$ cat src/rtl/any1_branch_predictor.sv
// gshare branch direction predictor for the ANY-1 fetch stage: a table of 2-bit
// saturating counters indexed by PC ^ global history and trained from resolved branches.
module any1_branch_predictor #(
    parameter  int ENTRIES  = 512,
    parameter  int AW       = 32,
    parameter  int GHR_BITS = 8,
    localparam int IDXB     = $clog2(ENTRIES)
) (
    input  logic            clk_i,
    input  logic            rst_ni,
    input  logic            pv_i,
    input  logic [AW-1:0]   pc_i,
    output logic            pvld_o,
    output logic            pt_o,
    output logic [1:0]      pctr_o,
    output logic [IDXB-1:0] pidx_o,
    input  logic            uv_i,
    input  logic [IDXB-1:0] uidx_i,
    input  logic [1:0]      uctr_i,
    input  logic            utakb_i,
    input  logic            upt_i,
    output logic            ready_o,
    output logic [31:0]     mispred_o
);

    typedef enum logic {S_INIT, S_RUN} state_t;

    state_t              r_state;
    logic [IDXB-1:0]     r_sweep;
    logic                r_ready;
    logic [GHR_BITS-1:0] r_ghr;
    logic [31:0]         r_mispred;
    logic [1:0]          r_table [ENTRIES];
    logic [1:0]          r_ram_q;
    logic                r_src_ram;
    logic [1:0]          r_fix_ctr;
    logic                r_pvld;
    logic [IDXB-1:0]     r_pidx;

    logic                w_run;
    logic [IDXB-1:0]     w_idx;
    logic                w_upd;
    logic [1:0]          w_new_ctr;
    logic                w_we;
    logic [IDXB-1:0]     w_waddr;
    logic [1:0]          w_wdata;
    logic [GHR_BITS-1:0] w_ghr_next;
    logic                w_unused_pc;

    assign w_run       = (r_state == S_RUN);
    assign w_idx       = pc_i[IDXB+1:2] ^ IDXB'(r_ghr);
    assign w_upd       = uv_i & w_run;
    assign w_unused_pc = ^{pc_i[AW-1:IDXB+2], pc_i[1:0]};

    always_comb begin
        w_new_ctr = uctr_i;
        if (utakb_i) begin
            if (uctr_i != 2'd3) w_new_ctr = uctr_i + 2'd1;
        end else begin
            if (uctr_i != 2'd0) w_new_ctr = uctr_i - 2'd1;
        end
    end

    generate
        if (GHR_BITS == 1) begin : g_ghr_one
            assign w_ghr_next = utakb_i;
        end else begin : g_ghr_shift
            assign w_ghr_next = {r_ghr[GHR_BITS-2:0], utakb_i};
        end
    endgenerate

    // Single write port: the init sweep owns it in INIT, resolved updates in RUN.
    assign w_we    = !w_run || uv_i;
    assign w_waddr = w_run ? uidx_i : r_sweep;
    assign w_wdata = w_run ? w_new_ctr : 2'b01;

    always_ff @(posedge clk_i) begin
        if (w_we) r_table[w_waddr] <= w_wdata;
    end

    // Registered read port; a same-cycle write to the same index is not forwarded.
    always_ff @(posedge clk_i) begin
        if (pv_i && w_run) r_ram_q <= r_table[w_idx];
    end

    always_ff @(posedge clk_i or negedge rst_ni) begin
        if (!rst_ni) begin
            r_state <= S_INIT;
            r_sweep <= '0;
            r_ready <= 1'b0;
        end else begin
            case (r_state)
                S_INIT: begin
                    r_sweep <= r_sweep + IDXB'(1);
                    if (r_sweep == IDXB'(ENTRIES - 1)) begin
                        r_state <= S_RUN;
                        r_ready <= 1'b1;
                    end
                end
                S_RUN: r_ready <= 1'b1;
                default: r_state <= S_INIT;
            endcase
        end
    end

    always_ff @(posedge clk_i or negedge rst_ni) begin
        if (!rst_ni) begin
            r_ghr     <= '0;
            r_mispred <= '0;
        end else if (w_upd) begin
            r_ghr <= w_ghr_next;
            if ((utakb_i != upt_i) && (r_mispred != 32'hFFFF_FFFF))
                r_mispred <= r_mispred + 32'd1;
        end
    end

    // r_src_ram selects the RAM output; INIT-time requests report a fixed weakly-not-taken value.
    always_ff @(posedge clk_i or negedge rst_ni) begin
        if (!rst_ni) begin
            r_pvld    <= 1'b0;
            r_src_ram <= 1'b0;
            r_fix_ctr <= 2'b00;
            r_pidx    <= '0;
        end else begin
            r_pvld <= pv_i;
            if (pv_i) begin
                r_src_ram <= w_run;
                r_pidx    <= w_idx;
                if (!w_run) r_fix_ctr <= 2'b01;
            end
        end
    end

    assign pvld_o    = r_pvld;
    assign pctr_o    = r_src_ram ? r_ram_q : r_fix_ctr;
    assign pt_o      = pctr_o[1];
    assign pidx_o    = r_pidx;
    assign ready_o   = r_ready;
    assign mispred_o = r_mispred;

endmodule
$ cat config.mk
export PLATFORM = ihp-sg13g2
export DESIGN_NAME = any1_branch_predictor
export DESIGN_NICKNAME = d
export VERILOG_FILES = /design/src/rtl/any1_branch_predictor.sv
export SDC_FILE = /design/constraint.sdc
export NUM_CORES = 2
export LEC_CHECK = 0
export BUFFER_PORTS_ARGS = -buffer_cell sg13g2_buf_2
export CORE_MARGIN = 22
export CORE_UTILIZATION = 35
export CTS_CLUSTER_SIZE = 8
export DETAILED_ROUTE_END_ITERATION = 8
export MAX_ROUTING_LAYER = Metal4
export PLACE_DENSITY_LB_ADDON = 0.2
export SETUP_SLACK_MARGIN = 0.2
export SLEW_MARGIN = 10
export SYNTH_ARGS = -nofsm -noshare
export SYNTH_HDL_FRONTEND = slang
export SYNTH_SLANG_ARGS = --single-unit
$ cat constraint.sdc
create_clock -name clk_i -period 3.9 [get_ports clk_i]
set_input_delay 0.975 -clock clk_i [delete_from_list [all_inputs] [get_ports clk_i]]
set_output_delay 0.975 -clock clk_i [all_outputs]
set_load 0.01 [all_outputs]
Yosys cells after proc, flatten, opt, wreduce, memory -nomap -nowiden
Memories as Yosys holds them, arrays and structs flattened. A register that Yosys moved wholly into a read port is not among the register bits.
Index checks and enable logic that the tools add are counted.
Operators by class
  muxes and demuxes: 12
  equality and inequality tests: 5
  add/sub/neg operators: 4
  reductions and logical operators: 7
  bitwise logic cells: 3
Operator list (count)
  32-bit by 1-bit adder with 32-bit output, second input constant: 1
  32-bit inequality test, second input constant: 1
  2-bit two-way mux: 5
  9-bit by 1-bit adder with 9-bit output, second input constant: 1
  9-bit == test, second input constant: 1
  9-bit two-way mux: 1
  9-bit by 8-bit bitwise XOR with 9-bit output: 1
  1-bit two-way mux: 5
  2-bit inequality test, second input constant: 2
  2-bit AND reduction: 2
  2-bit by 1-bit adder with 2-bit output, second input constant: 1
  1-bit logical AND: 2
  1-bit one-hot mux with 2 select lines: 1
  2-bit nonzero test: 1
  2-bit by 1-bit subtractor with 2-bit output, second input constant: 1
  1-bit AND: 1
  1-bit logical NOT: 1
  1-bit logical OR: 1
  1-bit inequality test: 1
  1-bit NOT: 1
Storage, ports and cells
  input bits: 49
  memory bits (writable): 1024
  bits in registers: 63
  memories: 1
Memory list
  r_table: words 512, bits a word 2, read ports 1, clocked after memory_dff 1, write ports 1, line 33  | logic [1:0] r_table [ENTRIES];

Logic depth before layout (Yosys ltp)
  depth after elaboration: 4
  gate-level depth with buffers: 14
  gate-level depth less buffers: 9

Worst setup path after synthesis
OpenSTA, ideal clock, no wires.
  path kind: input -> register
  start: input port uv_i
  end: register r_mispred[26], in the netlist mispred_o[26]
  setup slack: 1.526 ns
  library setup time: 0.124 ns
  path buffers: 4
  stages on the path: 12
  data required time: 3.776 ns
  arrival time: 2.250 ns
  path through: nand2_2 buf_16 nand2b_2 a21oi_2 buf_8 and4_2 buf_8 and4_2 buf_8 nand3_1 nor2_2 xor2_1
Between the ends
  word-level cells in the longest chain between the ends: 2
Ends and longest elaborated chain
  from (decl): line 17  | input logic uv_i,
  1-bit AND: line 52  | assign w_upd = uv_i & w_run;
  2-bit AND reduction (no source line)
  to (signal assigned): line 113  | r_mispred <= r_mispred + 32'd1;
  to (decl): line 32  | logic [31:0] r_mispred;
Every way passes these cells.
A chain may end at the register's enable or synchronous reset.

Worst setup path in the final report
  start: input port pc_i[7]
  end: register r_ram_q[0], read port of r_table
Between the ends
  word-level cells in the longest chain between the ends: 1
Ends and longest elaborated chain
  from (decl): line 12  | input logic [AW-1:0] pc_i,
  9-bit by 8-bit bitwise XOR with 9-bit output: line 51  | assign w_idx = pc_i[IDXB+1:2] ^ IDXB'(r_ghr);
  to (decl): line 34  | logic [1:0] r_ram_q;
Every way passes these cells.

==> impl_summary.log <==
INFO  metric cts_inserted_buffers = 186
INFO  metric die_h = 572 µm
INFO  metric grt_pass1_vias = 36900
INFO  metric initial_antenna_violation_count = 0
INFO  metric area_growth_syn_to_layout = 17.0%
INFO  metric leakagePower = 10900 nW
INFO  metric pre_cts_slack = 0.498 ns
INFO  metric hold_viol_final = 0
INFO  metric vdd_ir_drop_max = 3.72 mV
INFO  metric clkLatencyLatePin = 0.43 ns
INFO  metric place.gp.congestion = 0.591
INFO  metric pin_count = 95
INFO  metric drt-vias-per-instance = 6.04
INFO  metric rsz_0062_raised_after_global_routing = false
INFO  metric drive_above_1_share = 6.90%
INFO  metric core = 0.277 mm²
INFO  metric drv_fanout = 1
INFO  metric startpoint_type = input pin
INFO  metric cts_tree = built
INFO  metric critical_path_required = 4.21 ns
INFO  metric drt-total-wl = 214000 µm
INFO  metric cts_hold_repair.buffers = 0
INFO  metric clk_pin_slew = 0.02 ns
INFO  metric dieWidth = 572 µm
INFO  metric timing.rr.end = r_table[241][1]
INFO  metric longest_individual_stage_delay_on_the_worst_path = 0.47 ns
INFO  metric routedWlPerCell = 38.7 µm
INFO  metric critical_path_end = r_ram_q[0]
INFO  metric synthDistinctLibCells = 39
INFO  metric clock-root-buffer = sg13g2_buf_16
INFO  metric critical-path-slowest-cell = sg13g2_nand3_1
INFO  metric rr_worst_depth = 10
INFO  metric cts.sinks = 1089
INFO  metric r2r_slack = 1.07 ns
INFO  metric synth_area = 0.0976 mm²
INFO  metric grt_first_pass_wirelength = 306000 µm
INFO  metric failed_checks = fanout limit
INFO  metric cts_buffer_depth = 4
INFO  metric finClkSkew = 0.0174 ns
INFO  metric placement.io_buffers = 71
INFO  metric die_area = 0.327 mm²
INFO  metric ant_nets = 0
INFO  metric critical_path_start_end_classification = in -> reg
INFO  metric ys_ff_latch = 1089
INFO  metric cp-end-kind = flop
INFO  metric placed_area = 0.105 mm²
INFO  metric detailroute.via_count = 33300
INFO  metric initial_core_utilization = 35.2%
INFO  metric achievable-frequency = 333 MHz
INFO  metric drc = 0
INFO  metric max-cap-violations = 0
INFO  metric synth-warning-count = 1
INFO  metric htree_num_levels = 5
INFO  metric filler_cell_count = 16200
INFO  metric first_iter_violations = 1455
INFO  metric timing.critical_path.from = pc_i[7]
INFO  metric total_overflow_reported_by_the_global_router = 0
INFO  metric nets = 5551
INFO  metric rows = 139
INFO  metric dr.pass1.iters = 5
INFO  metric status = finished, violations left
INFO  metric final_slew_violations = 0
INFO  metric ratio_of_total_power_to_cell_area = 235 mW/mm²
INFO  metric detailedPlacementHpwl = 162000 µm
INFO  metric period_share = 77.0%
INFO  metric post-cts-setup-buffers = 0
INFO  metric worst-slew-pin-transition = 0.812 ns
INFO  metric synth.avg_cell_area = 23.7 µm²
INFO  metric layout_common_cells = sg13g2_dfrbpq_1 (1089), sg13g2_mux2_1 (1082), sg13g2_tiehi (1026), sg13g2_buf_1 (436), sg13g2_nand2_1 (394)
INFO  metric gr-usage-all-layers = 11.5%
INFO  metric post_synth_inst_count = 4121
INFO  metric timing.final.crit_period = 3.00 ns
INFO  metric cp.arrival = 3.32 ns
INFO  metric timing.final.setup_violations = 0
INFO  metric finalWorstSetupSlack = 0.896 ns
INFO  metric layout_commonest_cell = sg13g2_dfrbpq_1
INFO  metric tapcell.inserted = 0
INFO  metric sum_of_negative_setup_slack = 0 ns
INFO  metric grt_max_degree = 17
INFO  metric synth-seq-area-share = 54.7%
INFO  metric timing.slew.headroom = 67.6%
INFO  metric post_layout_inst_area = 0.114 mm²
INFO  metric post_cts_resize_count = 0
INFO  metric crit_path_cell_trace = buf_2 > xor2_1 > buf_1 > nand3_1 > nor2_1 > a22oi_1 > nand4_1 > nor3_1 > buf_1 > nor3_1 > nand4_1 > nand3_1
INFO  metric largest_fanout_on_the_critical_path = 6
INFO  metric worstReg2RegStart = r_state
INFO  metric worstHoldPathType = reg -> reg
## cells in the mapped netlist
cell | number | share of area (%)
sg13g2_or2_2 | 1 | 0.011
sg13g2_xor2_1 | 22 | 0.33
sg13g2_mux2_1 | 1082 | 20
sg13g2_and3_1 | 6 | 0.078
sg13g2_buf_16 | 1 | 0.046
sg13g2_nor3_1 | 23 | 0.21
sg13g2_nand3b_1 | 12 | 0.16
sg13g2_nand4_1 | 34 | 0.38
sg13g2_a21o_1 | 5 | 0.065
sg13g2_buf_8 | 47 | 1.1
sg13g2_buf_2 | 131 | 1.2
sg13g2_and4_2 | 3 | 0.050
sg13g2_a22oi_1 | 30 | 0.33
sg13g2_xnor2_1 | 35 | 0.52
sg13g2_nor4_2 | 1 | 0.022
sg13g2_and2_1 | 14 | 0.13
sg13g2_o21ai_1 | 55 | 0.51
sg13g2_a21oi_1 | 46 | 0.43
sg13g2_or3_1 | 2 | 0.026
sg13g2_nor2b_1 | 16 | 0.15
sg13g2_nor2_2 | 4 | 0.045
sg13g2_buf_1 | 185 | 1.4
sg13g2_a21oi_2 | 1 | 0.015
sg13g2_a221oi_1 | 19 | 0.28
sg13g2_nor2_1 | 365 | 2.7
sg13g2_nand2_1 | 394 | 2.9
sg13g2_nand2b_1 | 24 | 0.22
sg13g2_nand2_2 | 5 | 0.056
sg13g2_dfrbpq_1 | 1089 | 55
sg13g2_or2_1 | 21 | 0.20
sg13g2_inv_1 | 37 | 0.21
sg13g2_mux4_1 | 239 | 9.3
sg13g2_or4_1 | 1 | 0.015
sg13g2_nor3_2 | 1 | 0.017
sg13g2_nand3_1 | 89 | 0.83
sg13g2_tiehi | 1 | 0.0074
sg13g2_buf_4 | 71 | 1.1
sg13g2_nand2b_2 | 1 | 0.015
sg13g2_nor4_1 | 8 | 0.089
## worst min path at each step
stage                        startpoint       endpoint  cells past startpoint
after floorplan            r_fix_ctr[0]   r_fix_ctr[0]                      1
after global placement    mispred_o[27]  mispred_o[27]                      1
after detailed placement   r_fix_ctr[0]   r_fix_ctr[0]                      1
after CTS                 mispred_o[27]  mispred_o[27]                      1
after global routing      mispred_o[19]  mispred_o[19]                      1
final                      r_fix_ctr[0]   r_fix_ctr[0]                      1
## per-layer routing
metal	GRT usage, %	vias to the layer above	wire [µm]
Metal5	-	-	0
Metal4	0.125	0	3210
Metal1	-	17400	-
Metal2	19.2	15500	109000
Metal3	14.4	379	101000
## kinds of logic (layout without fill, tap and decap cells)
family	count (synthesis)	count (layout)	synth area share, %
mux	1321	1321	29.5
other cells	1	1028	0.00744
buf+inv	472	837	5.04
flops	1089	1089	54.7
simple gates	1025	1025	8.34
compound gates	156	156	1.64
xor+xnor	57	57	0.848
## final cells by class
| type | instances | area (µm²) | share of cell area [%] |
|---|---|---|---|
| clock inverter | 1 | 5.44 | 0.00477 |
| inverter | 37 | 201 | 0.176 |
| tie | 1026 | 7450 | 6.52 |
| multi-input combinational | 2559 | 39300 | 34.4 |
| clock buffer | 196 | 8890 | 7.78 |
| timing repair buffer | 603 | 5000 | 4.38 |
| antenna | 2 | 10.9 | 0.00953 |
| sequential | 1089 | 53300 | 46.7 |
## critical path: cells and delay by family
family,cells,cell delay [ns]
AOI/OAI and AO/OA,1,0.12
and+or+nand+nor,7,1.35
xor gates and xnor gates,1,0.39
buffers and inverters,3,0.47
## power by group
| part | internal, W | switching [W] |
|---|---|---|
| Combinational | 0.000372 | 0.000419 |
| Sequential | 0.0151 | 0.0000198 |
| Clock | 0.00731 | 0.00363 |
| Total | 0.0228 | 0.00407 |
## metrics by stage
stage | util, % | power (W) | hold slack, ns | cells
floorplan | - | 0.0158 | 0.265 | 5146
global placement | 38.0 | 0.0160 | 0.276 | 5314
detailed placement | 38.0 | 0.0160 | 0.281 | 5314
CTS | 41.2 | 0.0269 | 0.289 | 5511
global route | 41.2 | 0.0274 | 0.298 | 5511
finish | 41.2 | 0.0268 | 0.287 | 5513
## flip-flops by register name (all words and copies together), names as in the netlist
register   cells
r_table     1024
mispred_o     32
pidx_o         9
r_sweep        9
r_ghr          8
r_ram_q        2
pvld_o         1
r_fix_ctr      1
r_src_ram      1
r_state        1
ready_o        1
(Power assumes the default switching activity.)
